This run uses the IHP SG13G2 PDK with a modified .lib file. The gates' delay, capacitance and power values were changed, so the results differ from those of the original IHP SG13G2. The other PDK files (.lef, .gds, wire RC) are unchanged.

===== config.mk =====
export PLATFORM = ihp-sg13g2
export DESIGN_NAME = frame_queue
export DESIGN_NICKNAME = d
export VERILOG_FILES = /design/src/rtl/frame_queue_pkg.sv /design/src/rtl/frame_queue_ram.sv /design/src/rtl/frame_queue.sv
export SDC_FILE = /design/constraint.sdc
export NUM_CORES = 1
export LEC_CHECK = 0
export BUFFER_PORTS_ARGS = -buffer_cell sg13g2_buf_2
export CAP_MARGIN = 5
export CORE_UTILIZATION = 36
export CTS_BUF_LIST = sg13g2_buf_8 sg13g2_buf_16
export DETAILED_ROUTE_END_ITERATION = 6
export LIB_FILES = /design/modified/sg13g2_stdcell_typ_1p20V_25C.lib
export PLACE_DENSITY = 0.61
export SETUP_SLACK_MARGIN = 0.1
export SYNTH_ARGS = -nofsm -noshare
export SYNTH_HDL_FRONTEND = slang
export SYNTH_SLANG_ARGS = --single-unit
export TNS_END_PERCENT = 50

===== constraint.sdc =====
create_clock -name clk -period 1.5 [get_ports clk]
set_clock_uncertainty 0.15 [all_clocks]
set_input_delay 0.15 -clock clk [delete_from_list [all_inputs] [get_ports clk]]
set_output_delay 0.15 -clock clk [all_outputs]
set_load 0.05 [all_outputs]

===== src/rtl/frame_queue_pkg.sv =====
// Shared definitions for the frame-aware receive queue: write FSM encoding
// and the pointer-width helper.
package frame_queue_pkg;

    typedef enum logic {
        ST_ACCEPT  = 1'b0,
        ST_DISCARD = 1'b1
    } wr_state_t;

    function automatic int ptr_width(input int depth);
        return $clog2(depth);
    endfunction

endpackage


===== src/rtl/frame_queue_ram.sv =====
// Frame queue storage: one synchronous write port, one asynchronous read port.
module frame_queue_ram #(
    parameter int WIDTH = 9,
    parameter int DEPTH = 16,
    parameter int AW    = 4
) (
    input  logic             clk,
    input  logic             we,
    input  logic [AW-1:0]    waddr,
    input  logic [WIDTH-1:0] wdata,
    input  logic [AW-1:0]    raddr,
    output logic [WIDTH-1:0] rdata
);

    logic [WIDTH-1:0] mem [DEPTH];

    // NOTE: storage has no reset; validity is tracked entirely by the pointers,
    // and leaving it out lets the array map onto plain RAM cells.
    always_ff @(posedge clk) begin
        if (we) begin
            mem[waddr] <= wdata;
        end
    end

    assign rdata = mem[raddr];

endmodule


===== src/rtl/frame_queue.sv =====
// Frame-aware FIFO: words become visible to the reader only once their frame
// is committed by wr_last; aborted or overflowing frames are rolled back.
module frame_queue
    import frame_queue_pkg::*;
#(
    parameter int DATA_WIDTH        = 8,
    parameter int DEPTH             = 16,
    parameter int ALMOST_FULL_LEVEL = DEPTH - 1
) (
    input  logic                  clk,
    input  logic                  rst_n,
    input  logic                  wr_en,
    input  logic [DATA_WIDTH-1:0] din,
    input  logic                  wr_last,
    input  logic                  wr_drop,
    output logic                  full,
    output logic                  almost_full,
    output logic                  overflow,
    input  logic                  rd_en,
    output logic [DATA_WIDTH-1:0] dout,
    output logic                  dout_last,
    output logic                  empty,
    output logic [$clog2(DEPTH):0] rd_level,
    output logic [$clog2(DEPTH):0] frame_count
);

    localparam int PTR_WIDTH = ptr_width(DEPTH);
    typedef logic [PTR_WIDTH:0] ptr_t;
    localparam ptr_t DEPTH_P  = ptr_t'(DEPTH);
    localparam ptr_t AF_LEVEL = ptr_t'(ALMOST_FULL_LEVEL);
    localparam ptr_t ONE      = ptr_t'(1);

    wr_state_t state, state_nxt;
    ptr_t      wp, cp, rp;
    ptr_t      wp_nxt, cp_nxt, rp_nxt;
    ptr_t      frame_count_nxt;
    ptr_t      used;
    logic      overflow_nxt;
    logic      mem_we;
    logic      commit;
    logic      pop_last;
    logic [DATA_WIDTH:0] rd_word;

    frame_queue_ram #(
        .WIDTH (DATA_WIDTH + 1),
        .DEPTH (DEPTH),
        .AW    (PTR_WIDTH)
    ) u_ram (
        .clk   (clk),
        .we    (mem_we),
        .waddr (wp[PTR_WIDTH-1:0]),
        .wdata ({wr_last, din}),
        .raddr (rp[PTR_WIDTH-1:0]),
        .rdata (rd_word)
    );

    assign used        = wp - rp;
    assign rd_level    = cp - rp;
    assign empty       = (cp == rp);
    assign full        = (used == DEPTH_P);
    assign almost_full = (used >= AF_LEVEL);
    assign dout        = empty ? '0 : rd_word[DATA_WIDTH-1:0];
    assign dout_last   = empty ? 1'b0 : rd_word[DATA_WIDTH];

    // NOTE: every signal gets a default before any branch so no path leaves
    // a value held, which would otherwise infer a latch.
    always_comb begin
        state_nxt    = state;
        wp_nxt       = wp;
        cp_nxt       = cp;
        rp_nxt       = rp;
        overflow_nxt = 1'b0;
        mem_we       = 1'b0;
        commit       = 1'b0;
        pop_last     = 1'b0;

        if (rd_en && !empty) begin
            rp_nxt   = rp + ONE;
            pop_last = rd_word[DATA_WIDTH];
        end

        if (wr_drop) begin
            wp_nxt    = cp;
            state_nxt = ST_ACCEPT;
        end else if (wr_en) begin
            unique case (state)
                ST_ACCEPT: begin
                    if (!full) begin
                        mem_we = 1'b1;
                        wp_nxt = wp + ONE;
                        if (wr_last) begin
                            cp_nxt = wp + ONE;
                            commit = 1'b1;
                        end
                    end else if (wr_last) begin
                        // Frame ends on the very word that found storage full.
                        wp_nxt       = cp;
                        overflow_nxt = 1'b1;
                    end else begin
                        state_nxt = ST_DISCARD;
                    end
                end
                ST_DISCARD: begin
                    if (wr_last) begin
                        wp_nxt       = cp;
                        overflow_nxt = 1'b1;
                        state_nxt    = ST_ACCEPT;
                    end
                end
                default: state_nxt = ST_ACCEPT;
            endcase
        end

        unique case ({commit, pop_last})
            2'b10:   frame_count_nxt = frame_count + ONE;
            2'b01:   frame_count_nxt = frame_count - ONE;
            default: frame_count_nxt = frame_count;
        endcase
    end

    // NOTE: sequential state uses non-blocking assignments so every register
    // samples the pre-edge values regardless of statement order.
    always_ff @(posedge clk or negedge rst_n) begin
        if (!rst_n) begin
            state       <= ST_ACCEPT;
            wp          <= '0;
            cp          <= '0;
            rp          <= '0;
            frame_count <= '0;
            overflow    <= 1'b0;
        end else begin
            state       <= state_nxt;
            wp          <= wp_nxt;
            cp          <= cp_nxt;
            rp          <= rp_nxt;
            frame_count <= frame_count_nxt;
            overflow    <= overflow_nxt;
        end
    end

endmodule


===== ihp-sg13g2_excerpts/config.mk =====
# Some lines of ihp-sg13g2/config.mk
# The design's config.mk overrides what is set with ?=.
export DONT_USE_CELLS += \
sg13g2_lgcp_1 \
sg13g2_sighold \
sg13g2_slgcp_1 \
sg13g2_dfrbp_2
export MIN_ROUTING_LAYER    ?= Metal2
export MAX_ROUTING_LAYER    ?= Metal5

===== ihp-sg13g2_excerpts/tech.lef =====
# Some lines of ihp-sg13g2/lef/sg13g2_tech.lef
LAYER Metal2
  TYPE ROUTING ;
  DIRECTION VERTICAL ;
  PITCH 0.48 ;
  WIDTH 0.20 ;
END Metal2
LAYER Metal3
  TYPE ROUTING ;
  DIRECTION HORIZONTAL ;
  PITCH 0.42 ;
  WIDTH 0.20 ;
END Metal3
LAYER Metal4
  TYPE ROUTING ;
  DIRECTION VERTICAL ;
  PITCH 0.48 ;
  WIDTH 0.20 ;
END Metal4
LAYER Metal5
  TYPE ROUTING ;
  DIRECTION HORIZONTAL ;
  PITCH 0.42 ;
  WIDTH 0.20 ;
END Metal5
# Some lines of ihp-sg13g2/lef/sg13g2_stdcell.lef
SITE CoreSite
  CLASS CORE ;
  SIZE 0.48 BY 3.78 ;
END CoreSite

===== ihp-sg13g2_excerpts/setRC.tcl =====
# Some lines of ihp-sg13g2/setRC.tcl
# kohm/um and pF/um, for estimates until the routed wires are extracted.
set_layer_rc -layer Metal2 -resistance 2.53519E-03 -capacitance 1.69121E-04
set_layer_rc -layer Metal3 -resistance 1.54329E-03 -capacitance 1.82832E-04
set_layer_rc -layer Metal4 -resistance 6.31424E-04 -capacitance 1.66454E-04
set_layer_rc -layer Metal5 -resistance 6.84051E-04 -capacitance 8.57431E-05
set_wire_rc -signal -resistance 2.07259E-03 -capacitance 1.73072E-04
set_wire_rc -clock -resistance 2.48603E-03 -capacitance 1.44812E-04

===== ihp-sg13g2_excerpts/modified/cells.lib =====
/* modified .lib (not the original values) */
/* Excerpt of the modified library that the flow read. Cells: for some kinds of gate, the type with
   the most total area after synthesis of the first run. Some cells of the worst setup path after
   synthesis of the first run are included. Some of that path's arcs have their delay table, with
   only the index points near the path's slews and loads. Where several tables fit an arc's edges,
   the slowest sets its delay; tables that set no delay on this path are left out. Further tables
   are examples, with their first few index points only. Other cells, attributes and tables are
   omitted. */
/* /design/modified/sg13g2_stdcell_typ_1p20V_25C.lib (modified) */
library (sg13g2_stdcell_typ_1p20V_25C) {
  delay_model : table_lookup;
  capacitive_load_unit (1,pf);
  leakage_power_unit : "1pW";
  time_unit : "1ns";
  voltage_unit : "1V";
  nom_voltage : 1.2;
  power_lut_template (POWER_7x7ds1) {
    variable_1 : input_transition_time;
    variable_2 : total_output_net_capacitance;
  }
  lu_table_template (TIMING_DELAY_7x7ds1) {
    variable_1 : input_net_transition;
    variable_2 : total_output_net_capacitance;
  }
  power_lut_template (passive_POWER_7x1ds1) {
    variable_1 : input_transition_time;
  }
  cell (sg13g2_a21oi_1) {
    area : 9.072;
    cell_leakage_power : 154.544;
    pin (Y) {
      direction : "output";
      function : "!((A1*A2)+B1)";
      timing () {
        related_pin : "A1";
        timing_sense : negative_unate;
        timing_type : combinational;
        cell_rise (TIMING_DELAY_7x7ds1) {
          index_1 ("0.0186, 0.0966, 0.174");
          index_2 ("0.001, 0.0234, 0.039");
          values ( \
            "0.0379973, 0.144749, 0.217676", \
            "0.0588447, 0.171041, 0.244311", \
            "0.0702566, 0.193146, 0.267349" \
          );
        }
      }
    }
    pin (A1) {
      direction : "input";
      capacitance : 0.00289336;
    }
    pin (A2) {
      direction : "input";
      capacitance : 0.00292751;
    }
    pin (B1) {
      direction : "input";
      capacitance : 0.00276316;
    }
  }
  cell (sg13g2_and2_1) {
    area : 9.072;
    cell_leakage_power : 196.782;
    pin (X) {
      direction : "output";
      function : "(A*B)";
      timing () {
        related_pin : "A";
        timing_sense : positive_unate;
        timing_type : combinational;
        cell_rise (TIMING_DELAY_7x7ds1) {
          index_1 ("0.0186, 0.0966");
          index_2 ("0.001, 0.0234, 0.039");
          values ( \
            "0.0822089, 0.167502, 0.221693", \
            "0.122124, 0.208624, 0.262721" \
          );
        }
      }
    }
    pin (A) {
      direction : "input";
      capacitance : 0.00256799;
    }
    pin (B) {
      direction : "input";
      capacitance : 0.00256148;
    }
  }
  cell (sg13g2_buf_1) {
    area : 7.2576;
    pin (X) {
      direction : "output";
      function : "A";
      timing () {
        related_pin : "A";
        timing_sense : positive_unate;
        timing_type : combinational;
        cell_fall (TIMING_DELAY_7x7ds1) {
          index_1 ("0.0186, 0.0966, 0.174");
          index_2 ("0.039, 0.0648, 0.108, 0.18");
          values ( \
            "0.168473, 0.236198, 0.349452, 0.537895", \
            "0.20896, 0.276739, 0.390008, 0.580108", \
            "0.234256, 0.302216, 0.415438, 0.604023" \
          );
        }
      }
    }
    pin (A) {
      direction : "input";
      capacitance : 0.00230866;
    }
  }
  cell (sg13g2_buf_4) {
    area : 14.5152;
    pin (X) {
      direction : "output";
      function : "A";
      timing () {
        related_pin : "A";
        timing_sense : positive_unate;
        timing_type : combinational;
        cell_rise (TIMING_DELAY_7x7ds1) {
          index_1 ("0.0186, 0.0966");
          index_2 ("0.001, 0.0936");
          values ( \
            "0.083618, 0.172837", \
            "0.132823, 0.223438" \
          );
        }
      }
    }
    pin (A) {
      direction : "input";
      capacitance : 0.00377619;
    }
  }
  cell (sg13g2_buf_8) {
    area : 23.5872;
    cell_leakage_power : 955.912;
    pin (X) {
      direction : "output";
      function : "A";
      internal_power () {
        related_pin : "A";
        rise_power (POWER_7x7ds1) {
          index_1 ("0.0186, 0.0966");
          index_2 ("0.001, 0.1872");
          values ( \
            "0.0357988, 0.0398931", \
            "0.0350936, 0.0379267" \
          );
        }
      }
    }
    pin (A) {
      direction : "input";
      capacitance : 0.0087371;
    }
  }
  cell (sg13g2_dfrbpq_1) {
    area : 48.9888;
    cell_leakage_power : 607.514;
    pin (Q) {
      direction : "output";
      function : "IQ";
      timing () {
        related_pin : "CLK";
        timing_sense : non_unate;
        timing_type : rising_edge;
        cell_rise (TIMING_DELAY_7x7ds1) {
          index_1 ("0.0186, 0.0966, 0.174");
          index_2 ("0.001, 0.0234");
          values ( \
            "0.140681, 0.1994", \
            "0.174495, 0.233732", \
            "0.197597, 0.256725" \
          );
        }
      }
    }
    pin (CLK) {
      direction : "input";
      capacitance : 0.00282507;
      internal_power () {
        rise_power (passive_POWER_7x1ds1) {
          index_1 ("0.0186, 0.0966");
          values ( \
            "0.0127038, 0.0122596" \
          );
        }
      }
    }
    pin (D) {
      direction : "input";
      capacitance : 0.00144801;
    }
    pin (RESET_B) {
      direction : "input";
      capacitance : 0.00518839;
    }
    ff (IQ,IQN) {
      clear : "RESET_B'";
      clocked_on : "CLK";
      next_state : "D";
    }
  }
  cell (sg13g2_inv_1) {
    area : 5.4432;
    cell_leakage_power : 90.0946;
    pin (Y) {
      direction : "output";
      function : "!(A)";
      timing () {
        related_pin : "A";
        timing_sense : negative_unate;
        timing_type : combinational;
        cell_rise (TIMING_DELAY_7x7ds1) {
          index_1 ("0.0186, 0.0966");
          index_2 ("0.001, 0.0234, 0.039");
          values ( \
            "0.0271454, 0.112064, 0.169141", \
            "0.0525801, 0.16814, 0.227491" \
          );
        }
      }
    }
    pin (A) {
      direction : "input";
      capacitance : 0.00398576;
    }
  }
  cell (sg13g2_mux2_1) {
    area : 18.144;
    cell_leakage_power : 234.022;
    pin (X) {
      direction : "output";
      function : "(!S*A0)+(S*A1)";
      timing () {
        related_pin : "A0";
        timing_sense : positive_unate;
        timing_type : combinational;
        cell_rise (TIMING_DELAY_7x7ds1) {
          index_1 ("0.0186, 0.0966, 0.174");
          index_2 ("0.001, 0.0234, 0.039");
          values ( \
            "0.0614324, 0.116346, 0.150862", \
            "0.0890472, 0.144219, 0.178811", \
            "0.107839, 0.163705, 0.198408" \
          );
        }
      }
      internal_power () {
        related_pin : "S";
        rise_power (POWER_7x7ds1) {
          index_1 ("0.0186, 0.0966");
          index_2 ("0.001, 0.0234");
          values ( \
            "0.00680758, 0.00709303", \
            "0.00673907, 0.00701005" \
          );
        }
      }
    }
    pin (A0) {
      direction : "input";
      capacitance : 0.00330885;
    }
    pin (A1) {
      direction : "input";
      capacitance : 0.00343269;
    }
    pin (S) {
      direction : "input";
      capacitance : 0.00600987;
    }
  }
  cell (sg13g2_nand2_1) {
    area : 7.2576;
    cell_leakage_power : 151.117;
    pin (Y) {
      direction : "output";
      function : "!(A*B)";
      timing () {
        related_pin : "A";
        timing_sense : negative_unate;
        timing_type : combinational;
        cell_rise (TIMING_DELAY_7x7ds1) {
          index_1 ("0.0186, 0.0966, 0.174");
          index_2 ("0.001, 0.0234, 0.039");
          values ( \
            "0.0195375, 0.0746999, 0.111883", \
            "0.0375868, 0.111381, 0.14989", \
            "0.0465942, 0.140445, 0.183553" \
          );
        }
      }
    }
    pin (A) {
      direction : "input";
      capacitance : 0.00386715;
    }
    pin (B) {
      direction : "input";
      capacitance : 0.00399068;
    }
  }
  cell (sg13g2_nor2_1) {
    area : 7.2576;
    cell_leakage_power : 105.313;
    pin (Y) {
      direction : "output";
      function : "!(A+B)";
    }
    pin (A) {
      direction : "input";
      capacitance : 0.0040441;
    }
    pin (B) {
      direction : "input";
      capacitance : 0.00388235;
    }
  }
  cell (sg13g2_nor2b_1) {
    area : 9.072;
    pin (Y) {
      direction : "output";
      function : "!(A+!B_N)";
      timing () {
        related_pin : "A";
        timing_sense : negative_unate;
        timing_type : combinational;
        cell_rise (TIMING_DELAY_7x7ds1) {
          index_1 ("0.0966, 0.174, 0.3294");
          index_2 ("0.0234, 0.039, 0.0648");
          values ( \
            "0.219629, 0.317134, 0.477963", \
            "0.255746, 0.35479, 0.515164", \
            "0.318589, 0.427717, 0.593558" \
          );
        }
      }
    }
    pin (A) {
      direction : "input";
      capacitance : 0.00388823;
    }
    pin (B_N) {
      direction : "input";
      capacitance : 0.00301369;
    }
  }
  cell (sg13g2_nor3_1) {
    area : 9.072;
    pin (Y) {
      direction : "output";
      function : "!(A+B+C)";
      timing () {
        related_pin : "A";
        timing_sense : negative_unate;
        timing_type : combinational;
        cell_fall (TIMING_DELAY_7x7ds1) {
          index_1 ("0.174, 0.3294, 0.6408");
          index_2 ("0.001, 0.0234");
          values ( \
            "0.0836801, 0.174728", \
            "0.11107, 0.234027", \
            "0.147843, 0.320692" \
          );
        }
      }
    }
    pin (A) {
      direction : "input";
      capacitance : 0.0040046;
    }
    pin (B) {
      direction : "input";
      capacitance : 0.00401961;
    }
    pin (C) {
      direction : "input";
      capacitance : 0.00385535;
    }
  }
  cell (sg13g2_o21ai_1) {
    area : 9.072;
    cell_leakage_power : 191.226;
    pin (Y) {
      direction : "output";
      function : "!((A1+A2)*B1)";
      timing () {
        related_pin : "A1";
        timing_sense : negative_unate;
        timing_type : combinational;
        cell_rise (TIMING_DELAY_7x7ds1) {
          index_1 ("0.0186, 0.0966");
          index_2 ("0.001, 0.0234");
          values ( \
            "0.0795414, 0.266116", \
            "0.113464, 0.304678" \
          );
        }
      }
    }
    pin (A1) {
      direction : "input";
      capacitance : 0.00370871;
    }
    pin (A2) {
      direction : "input";
      capacitance : 0.00367466;
    }
    pin (B1) {
      direction : "input";
      capacitance : 0.00353059;
    }
  }
  cell (sg13g2_or4_1) {
    area : 14.5152;
    cell_leakage_power : 181.199;
    pin (X) {
      direction : "output";
      function : "(A+B+C+D)";
      timing () {
        related_pin : "A";
        timing_sense : positive_unate;
        timing_type : combinational;
        cell_rise (TIMING_DELAY_7x7ds1) {
          index_1 ("0.0186, 0.0966");
          index_2 ("0.001, 0.0234, 0.039");
          values ( \
            "0.077007, 0.156398, 0.206769", \
            "0.126118, 0.205335, 0.255723" \
          );
        }
      }
    }
    pin (A) {
      direction : "input";
      capacitance : 0.00261373;
    }
    pin (B) {
      direction : "input";
      capacitance : 0.00252212;
    }
    pin (C) {
      direction : "input";
      capacitance : 0.00248903;
    }
    pin (D) {
      direction : "input";
      capacitance : 0.00240611;
    }
  }
  cell (sg13g2_tiehi) {
    area : 7.2576;
    cell_leakage_power : 63.8727;
    pin (L_HI) {
      direction : "output";
      function : "1";
    }
  }
  cell (sg13g2_xnor2_1) {
    area : 14.5152;
    cell_leakage_power : 185.029;
    pin (Y) {
      direction : "output";
      function : "!(A^B)";
    }
    pin (A) {
      direction : "input";
      capacitance : 0.00607153;
    }
    pin (B) {
      direction : "input";
      capacitance : 0.00549537;
    }
  }
  cell (sg13g2_xor2_1) {
    area : 14.5152;
    pin (X) {
      direction : "output";
      function : "(A^B)";
      timing () {
        related_pin : "B";
        timing_sense : positive_unate;
        timing_type : combinational;
        when : "!A";
        cell_rise (TIMING_DELAY_7x7ds1) {
          index_1 ("0.0186, 0.0966, 0.174");
          index_2 ("0.039, 0.0648");
          values ( \
            "0.295139, 0.444755", \
            "0.329724, 0.479718", \
            "0.351294, 0.501276" \
          );
        }
      }
    }
    pin (A) {
      direction : "input";
      capacitance : 0.00620489;
    }
    pin (B) {
      direction : "input";
      capacitance : 0.00554646;
    }
  }
}

The following results are with the modified .lib, not the original.
# Word-level counts from Yosys, hierarchy flattened
# Memory sizes are Yosys's and may differ from the RTL's.
# Index checks and enable logic that the tools add are counted.
dict set report word_totals {
  reg_bits 22
  ramBits 144
  in_bits 14
  out_inout_bits 23
  wordCells 55
  n_memories 1
}
dict set report op_classes {
  n_addsub 6
  order_cmp 1
  eq_ne 4
  n_mux 29
  n_bitwise 3
  n_reduce_logical 5
}
# memory depth width read_ports rd_clocked_by_memory_dff write_ports line_no
set mem_list {}
lappend mem_list {u_ram.mem 16 9 1 0 1 frame_queue_ram.sv:15} ;# logic [WIDTH-1:0] mem [DEPTH];
# cell n
set ops {}
lappend ops {{$mux W1} 20}
lappend ops {{$mux W5} 4}
lappend ops {{$pmux W5 S2} 2}
lappend ops {{$add A5 B1 Y5 const B} 3}
lappend ops {{$sub A5 B5 Y5} 2}
lappend ops {{$mux W8} 1}
lappend ops {{$eq A5 B5 Y1} 1}
lappend ops {{$eq A5 B5 Y1 const B} 1}
lappend ops {{$ge A5 B4 Y1 const B} 1}
lappend ops {{$reduce_and A5 Y1} 1}
lappend ops {{$sub A5 B1 Y5 const B} 1}
lappend ops {{$pmux W1 S2} 2}
lappend ops {{$reduce_bool A2 Y1} 2}
lappend ops {{$not A1 Y1} 3}
lappend ops {{$eq A2 B1 Y1 const B} 1}
lappend ops {{$eq A2 B2 Y1 const B} 1}
lappend ops {{$logic_and A1 B1 Y1} 1}
lappend ops {{$logic_not A1 Y1} 1}

# Longest topological paths before layout
# Gate-level depths: netlist of the first run.
dict set report logic_depth {
  ltp_word 8
  depth_mapped 9
  ltp_nobuf 7
}

# Modules after synthesis
# Synthesis of the first run repeated with hierarchy kept, for this count alone.
dict set report hier_totals {
  cells_unflattened 648
  area_unflattened_um2 15432.4
}
# module n_inst cells_each area_per_inst_um2 seq_area_each_um2
set by_module_without_submodules {}
lappend by_module_without_submodules {frame_queue_ram 1 425 12250.1 7054.4}
lappend by_module_without_submodules {frame_queue 1 223 3182.3 1077.8}

# Worst setup path before layout of the first run
# OpenSTA, ideal clock, no wires.
dict set report synth_path {
  kind {reg2out}
  startpoint {register rp[0]}
  endpoint {output dout[0]}
  arrival_ps 1751
  required_ps 1200
  path_slack_ps -551
  stages_incl_launch_ff 6
  path_buffers 2
  path_cell_list {dfrbpq_1 -> buf_4 -> xor2_1 -> nor3_1 -> buf_1 -> nor2b_1}
}
dict set report synth_via {
  elab_chain_cells 2
  word_cells_on_any_way 3
  cone_classes {eq/ne (1); mux (1); memory (1)}
}
# item line_no
set synth_rtl {}
lappend synth_rtl {{start, declared} frame_queue.sv:34} ;# ptr_t wp, cp, rp;
lappend synth_rtl {{start signal, assigned} frame_queue.sv:135} ;# rp <= rp_nxt;
lappend synth_rtl {{$eq A5 B5 Y1} frame_queue.sv:59} ;# assign empty = (cp == rp);
lappend synth_rtl {{named net empty} frame_queue.sv:22} ;# output logic empty,
lappend synth_rtl {{$mux W8} frame_queue.sv:62} ;# assign dout = empty ? '0 : rd_word[DATA_WIDTH-1:0];
lappend synth_rtl {{end, declared} frame_queue.sv:20} ;# output logic [DATA_WIDTH-1:0] dout,
# The timed path passes the listed nets, and every way through them passes these cells.

# Final worst setup path of the first run
dict set report layout_path {
  startpoint {register wp[1]}
  endpoint {output almost_full}
}
dict set report layout_via {
  elab_chain_cells 2
}
# item line_no
set layout_rtl {}
lappend layout_rtl {{start, declared} frame_queue.sv:34}
lappend layout_rtl {{start signal, assigned} frame_queue.sv:133} ;# wp <= wp_nxt;
lappend layout_rtl {{$sub A5 B5 Y5} frame_queue.sv:57} ;# assign used = wp - rp;
lappend layout_rtl {{$ge A5 B4 Y1} frame_queue.sv:61} ;# assign almost_full = (used >= AF_LEVEL);
lappend layout_rtl {{end, declared} frame_queue.sv:17} ;# output logic almost_full,
# No other way between the ends.

# Cells and area after synthesis of the first run, for the excerpt's cell types
# lib_cell n total_area_um2
set synth_cell_usage {}
lappend synth_cell_usage {dfrbpq_1 166 8132.1}
lappend synth_cell_usage {mux2_1 140 2540.2}
lappend synth_cell_usage {buf_8 16 377.4}
lappend synth_cell_usage {xnor2_1 21 304.8}
lappend synth_cell_usage {buf_1 29 210.5}
lappend synth_cell_usage {nor2_1 24 174.2}
lappend synth_cell_usage {a21oi_1 14 127.0}
lappend synth_cell_usage {nor2b_1 13 117.9}
lappend synth_cell_usage {o21ai_1 13 117.9}
lappend synth_cell_usage {buf_4 8 116.1}
lappend synth_cell_usage {nand2_1 15 108.9}
lappend synth_cell_usage {xor2_1 6 87.1}
lappend synth_cell_usage {and2_1 9 81.6}
lappend synth_cell_usage {nor3_1 7 63.5}
lappend synth_cell_usage {inv_1 11 59.9}
lappend synth_cell_usage {or4_1 2 29.0}
lappend synth_cell_usage {tiehi 1 7.3}
lappend synth_cell_usage {{other types (18)} 113 2567.3}
lappend synth_cell_usage {{all cells} 608 15222.7}

# Slew, load and delay along the worst setup path after synthesis of the first run
# OpenSTA, ideal clock, no wires.
dict set report synth_launch {
  kind {reg2out}
  launch_clk_at_ns 0.0000
}
# lib_cell arc edge_in_out in_slew_ns load_pF arc_delay_ns
set synth_path_arcs {}
lappend synth_path_arcs {dfrbpq_1 {CLK to Q} {rise to rise} 0.0000 0.0100 0.1563}
lappend synth_path_arcs {buf_4 {A to X} {rise to rise} 0.0467 0.0714 0.1695}
lappend synth_path_arcs {xor2_1 {B to X} {rise to rise} 0.1019 0.0540 0.4181}
lappend synth_path_arcs {nor3_1 {A to Y} {rise to fall} 0.4712 0.0090 0.1799}
lappend synth_path_arcs {buf_1 {A to X} {fall to fall} 0.1308 0.0841 0.3386}
lappend synth_path_arcs {nor2b_1 {A to Y} {fall to rise} 0.3094 0.0500 0.4888}
dict set report synth_capture {
  arrival_ns 1.7512
  required_ns 1.2000
  path_slack_ns -0.5512
}

The following results are with the modified .lib, not the original.
==> metrics.cfg, run 1 <==
[drt]
drc = 0
ant_nets = 0
firstDrtPassIters = 4
vias = 5611
avgRoutedWirePerCell_um = 29.3
routed_via_density = 5.65
drt_wl_total_mm = 29.1
drt-initial-drc-count = 223

[sta]
worst_pin_slew_ns = 0.283
grt_setup_unrepaired = yes
setup_slack_ns = -0.382
fanout_violations = 1
finalCritPeriodShare_pct = 125
max_slew_margin_pct = 88.7
setup_viol = 181
final_max_slew_viol_count = 0
min_period_ns = 1.88
hold_viol_final = 0
worst_hold_slack_ns = 0.0224
fmax_mhz = 531

[place]
dpl.hpwl_mm = 20.9
io_buffers = 36
place_congestion = 0.479
pre_cts_ws_ns = -0.146
place_inst = 868

[worst_setup_path]
ff2ff_path_depth = 11
crit-reg2reg-launch = rp[0]
path_max_fanout = 6
crit_type = register to output pin
arrival_ns = 1.58
crit_path_end_kind = output pin
cpPeakStageDelay_ns = 0.20
r2r_slack_ns = -0.26
worst_ep_required_time_ns = 1.20
path_cells = buf_8 > nand2b_1 > o21ai_1 > a22oi_1 > o21ai_1 > a21oi_1 > nor2_1 > mux2_1 > buf_8
start_kind = register
path_delay_family = compound AO/OA/AOI/OAI gates
reg2reg_to = frame_count[0]
crit_slowest_cell = o21ai_1
path_buf_inv = 2

[yosys]
ys_seq_area_share_pct = 53.4
synthDistinctLibCells = 35
ys.flop_type = dfrbpq_1
syn_area_per_cell_sq_um = 25.0
yosysWarnings = 1
syn_area_sq_mm = 0.0152
ys_ff_latch = 166
synth_cells = 608
yosysTopAreaCell = dfrbpq_1
synth_top_area_share_pct = 53.4
ys_top_cells_by_area = dfrbpq_1, mux2_1, mux4_1

[clocking]
cts_max_level = 5
clock_latency_ns = 0.45
clkTransAtPathRegs_ns = 0.04
cts_buffer_depth = 3
clock-sinks = 166
numCtsBuffers = 49
cts_tree = built
ctsRootBufferMaster = buf_8

[pwr]
internal_power_mw = 18.3
max-vdd-ir-drop_mv = 28.0
p_total_mw = 24.8
seqPwrFrac_pct = 44.0
pwr-share-comb_pct = 37.5
power.switching_mw = 6.50
swShare_pct = 26.2
power_density_mw_per_mm2 = 1190
power_frac_clock_pct = 18.5
leakage_nw = 1700

[outcome]
status = finished, violations left
violations = max-fanout violations, negative setup slack

[worst_hold_path]
hold_path_class = input port to asynchronous set/reset pin

[global_routing]
grt_pass1_vias = 5934
grtUsageTotal_pct = 6.77
grt-ovfl-total = 0
grt_start_max_net_pins = 17
grt_pass1_wl_mm = 43.8
grt_antenna_before_repair = 0

[die]
dieArea_sq_mm = 0.0579
rows = 54
design.core.area_sq_mm = 0.0418
n_tap_cell = 0
chipHeight_um = 241
io_pins = 37
start_util_pct = 36.4
fp.dieW_um = 241

[finish]
n_antenna_cell = 0
drive_gt1_share_pct = 24.9
final_common_cell = dfrbpq_1
finalNetCount = 1002
instances_no_fill = 993
syn_to_final_growth_pct = 37.0
final_cell_mix = dfrbpq_1, tiehi, mux2_1

[run]
drv_cap = 0

cell usage after synthesis, drive strengths merged, types with 3 or more instances:
cell,count
dfrbpq,166
mux2,149
buf,65
mux4,45
nor2,25
xnor2,21
a21oi,15
nand2,15
nor2b,13
o21ai,13
inv,11
nand3,11
nor3,11
and2,9
nand2b,9
xor2,6
a221oi,5
a22oi,3
nand4,3
nor4,3
or4,3
area by class of cell:
class | count | area [sq um]
clock buffers | 49 | 1500
clock inverters | 7 | 38.1
fillers | 2225 | 21000
inverters | 11 | 68.9
multi-input cells | 365 | 6330
flip-flops and latches | 166 | 8140
tie cells | 144 | 1050
repair buffers | 251 | 3720
routing by layer:
| layer | wire (um) | track usage, % | up-vias |
|---|---|---|---|
| Metal5 | 0 | 0 | - |
| Metal4 | 554 | 0.0227 | 0 |
| Metal3 | 13500 | 11.5 | 96 |
| Metal2 | 15000 | 16.0 | 2517 |
| Metal1 | - | - | 2998 |
worst register-to-register path, stage delays in order (launching register included):
cell,delay [ns]
dfrbpq_2,0.20
buf_8,0.11
buf_1,0.09
xor2_1,0.12
nor3_2,0.22
buf_1,0.15
buf_2,0.10
nand3b_1,0.10
buf_2,0.12
buf_1,0.09
xnor2_1,0.10
xnor2_1,0.11
logic make-up (layout without fill, tap and decap cells):
family          count (synthesis)  count (layout)  share of synthesized area (%)
xor+xnor                       27              27                           2.57
buf+inv                        76             318                           5.97
mux                           194             194                           29.1
compound gates                 37              37                           2.48
other cells                     1             144                         0.0477
flops                         166             166                           53.4
simple gates                  107             107                           6.38
what timing repair did:
action / CTS / global route
hold buffers: 12 / 0
gates resized for setup: 113 / 38
setup endpoints to repair: 182 / 183
setup buffers: 37 / 21
pin swaps: 31 / 27
hold endpoints to repair: 120 / 0
state kept, by name, summed over array words and instances, names as in the netlist:
signal       cells
u_ram.mem      144
cp               5
frame_count      5
rp               5
wp               5
overflow         1
state            1
power groups by stage:
stage / logic [mW] / clock network [mW] / registers (mW)
detailed placement: 7.15 / 0 / 11.0
global placement: 7.13 / 0 / 10.9
finish: 9.30 / 4.59 / 10.9
CTS: 8.92 / 4.65 / 10.9
floorplan: 5.24 / 0 / 10.7
global route: 9.88 / 4.85 / 11.1
worst max path at each step:
stage / start / depth (start not counted) / endpoint
finish: wp[1] / 9 / almost_full
detailed placement: rp[2] / 7 / dout[0]
global route: wp[1] / 9 / almost_full
global placement: rp[2] / 7 / dout[0]
CTS: wp[1] / 9 / almost_full
floorplan: rp[0] / 8 / frame_count[3]
stage by stage:
step | cell area (sq um) | setup TNS (ns) | util, %
after floorplan | 16500 | -17.07 | -
after global placement | 17600 | -6.55 | 42.0
after detailed placement | 17600 | -6.70 | 42.0
after CTS | 20500 | -22.90 | 48.9
after global routing | 20900 | -48.86 | 49.8
final | 20900 | -34.01 | 49.8
(Power assumes the default switching activity.)
==> run 2, diff against run 1 <==
--- a/config.mk
+++ b/config.mk
@@ -10,10 +10,12 @@
 export CORE_UTILIZATION = 36
 export CTS_BUF_LIST = sg13g2_buf_8 sg13g2_buf_16
 export DETAILED_ROUTE_END_ITERATION = 6
+export HOLD_SLACK_MARGIN = 0.15
 export LIB_FILES = /design/modified/sg13g2_stdcell_typ_1p20V_25C.lib
 export PLACE_DENSITY = 0.61
 export SETUP_SLACK_MARGIN = 0.1
 export SYNTH_ARGS = -nofsm -noshare
 export SYNTH_HDL_FRONTEND = slang
+export SYNTH_HIERARCHICAL = 1
 export SYNTH_SLANG_ARGS = --single-unit
 export TNS_END_PERCENT = 50
The following results are with the modified .lib, not the original.
==> metrics.cfg, run 2 <==
[worst_setup_path]
crit_slowest_cell = dfrbpq_2
cpPeakStageDelay_ns = 0.18
crit_top_cell = nor3_2
arrival_ns = 2.35
r2r_slack_ns = -0.65
path_cells = nor2b_2 > buf_1 > a21oi_2 > and4_1 > nor3_2 > o21ai_1 > nor2_2 > buf_2 > nand3b_1 > buf_4 > nor3_2 > buf_8 > mux2_1
start_kind = register
path_delay_family = simple AND/OR/NAND/NOR gates
crit_type = register to register
path_max_fanout = 6
crit_start = rp[1]
worst_ep_required_time_ns = 1.69
path_buf_inv = 4
crit-reg2reg-launch = rp[1]
crit_path_end_kind = register

[drt]
vias = 6525
ant_nets = 0
drc = 0
firstDrtPassIters = 4
routed_via_density = 5.45
drt_wl_total_mm = 31.4
avgRoutedWirePerCell_um = 26.3
drt-initial-drc-count = 271

[sta]
grt_setup_unrepaired = yes
fanout_violations = 1
fin_tns_setup_ns = -93.08
max_slew_margin_pct = 88.6
worst_hold_slack_ns = 0.144
setup_slack_ns = -0.651
hold_viol_final = 0
fmax_mhz = 465
final_max_slew_viol_count = 0
finalCritPeriodShare_pct = 143
worst_pin_slew_ns = 0.286
min_period_ns = 2.15
setup_viol = 181

[finish]
n_antenna_cell = 0
drive_gt1_share_pct = 19.7
top_register = u_ram/mem
finish.instance_area_sq_mm = 0.0231
largest_register_ffs = 144
syn_to_final_growth_pct = 49.6
final_cell_mix = dfrbpq_1, dlygate4sd3_1, tiehi
final_core_util_pct = 54.8
final_common_cell = dfrbpq_1
instances_no_fill = 1197
finalNetCount = 1206

[yosys]
syn_area_sq_mm = 0.0154
ys.flop_type = dfrbpq_1
synth.most_common_cell = dfrbpq_1
synth_cells = 648
ys_top_cells_by_area = dfrbpq_1, mux2_1, mux4_1
synthDistinctLibCells = 37
yosysWarnings = 4
syn_area_per_cell_sq_um = 23.8
ys_ff_latch = 166
yosysTopAreaCell = dfrbpq_1
ys_seq_area_share_pct = 52.7
synth_top_area_share_pct = 52.7
synth_commonest_cells = dfrbpq_1, mux2_1, mux4_1

[clocking]
cts_buffer_depth = 3
clock_latency_ns = 0.46
clkTransAtPathRegs_ns = 0.03
ctsRootBufferMaster = buf_8
clock-sinks = 166
cts_tree = built
numCtsBuffers = 49
cts_max_level = 5

[die]
start_util_pct = 36.6
design.core.area_sq_mm = 0.0421
io_pins = 37
fp.dieW_um = 242
n_tap_cell = 0
dieArea_sq_mm = 0.0586
chipHeight_um = 242
rows = 54

[outcome]
status = finished, violations left
violations = max-fanout violations, negative setup slack

[place]
pre_cts_ws_ns = -0.596
place_inst = 930
dpl.hpwl_mm = 20.6
place_congestion = 0.468
io_buffers = 36
place_area_sq_mm = 0.0176

[pwr]
leakage_nw = 1630
p_total_mw = 26.7
power_density_mw_per_mm2 = 1160
max-vdd-ir-drop_mv = 21.8

[global_routing]
grt_antenna_before_repair = 0
grt_pass1_wl_mm = 49.4
grt-ovfl-total = 0
grt_pass1_vias = 7014
grtUsageTotal_pct = 7.28
grt_start_max_net_pins = 17

[run]
drv_cap = 0

[worst_hold_path]
hp-start = u_ram/mem[3][6]
hold_path_class = register to register

-- run 2: cell types whose count changed after synthesis, sizes merged, moves of 5 or more --
cell   delta
a22oi    +20
mux4      -9
nor3      +6
buf       -6
nand2    +19
xor2      +5
xnor2     -8
and2      +5
-- run 2: cell families after synthesis --
| kind of cell | share of synthesized area (%) |
|---|---|
| XOR/XNOR | 2.26 |
| flip-flops | 52.7 |
| multiplexers | 26.6 |
| other | 0.0470 |
| AND/OR/NAND/NOR | 8.70 |
| buffers and inverters | 5.93 |
| AO/OA/AOI/OAI | 3.74 |
-- run 2: repair_timing --
item                                    CTS  global route
hold endpoints to repair                182             0
setup buffers                            36            16
resized for setup                       129            30
pin swaps                                27            28
hold buffers                            159             0
endpoints found under the setup margin  183           183
-- run 2: cell type report --
type	instances	area (sq um)
fillers	2146	19000
flip-flops and latches	166	8140
multi-input cells	412	6520
repair buffers	409	5790
clock buffers	49	1500
tie cells	144	1050
inverters	10	58.1
clock inverters	7	38.1
-- run 2: path summary, 6_finish.rpt --
kind                                   end  cells past startpoint
min in group asynchronous   frame_count[1]                      2
hold / removal             u_ram/mem[3][6]                      1
hold reg to reg            u_ram/mem[3][6]                      1
max in group asynchronous            cp[1]                      3
setup / recovery           u_ram/mem[1][1]                     13
setup reg to reg           u_ram/mem[1][1]                     13
-- run 2: power by group --
group / internal, mW / switching [mW]
sequential: 10.1 / 0.718
clock: 3.09 / 1.52
combinational: 6.57 / 4.72
total: 19.7 / 6.96
-- run 2: per-layer routing --
layer / global-route usage (%) / share of wire (%) / wire, um
Metal4: 0 / 2.0 / 643
Metal2: 18.4 / 55 / 17300
Metal3: 11.4 / 43 / 13400
Metal5: 0 / 0 / 0
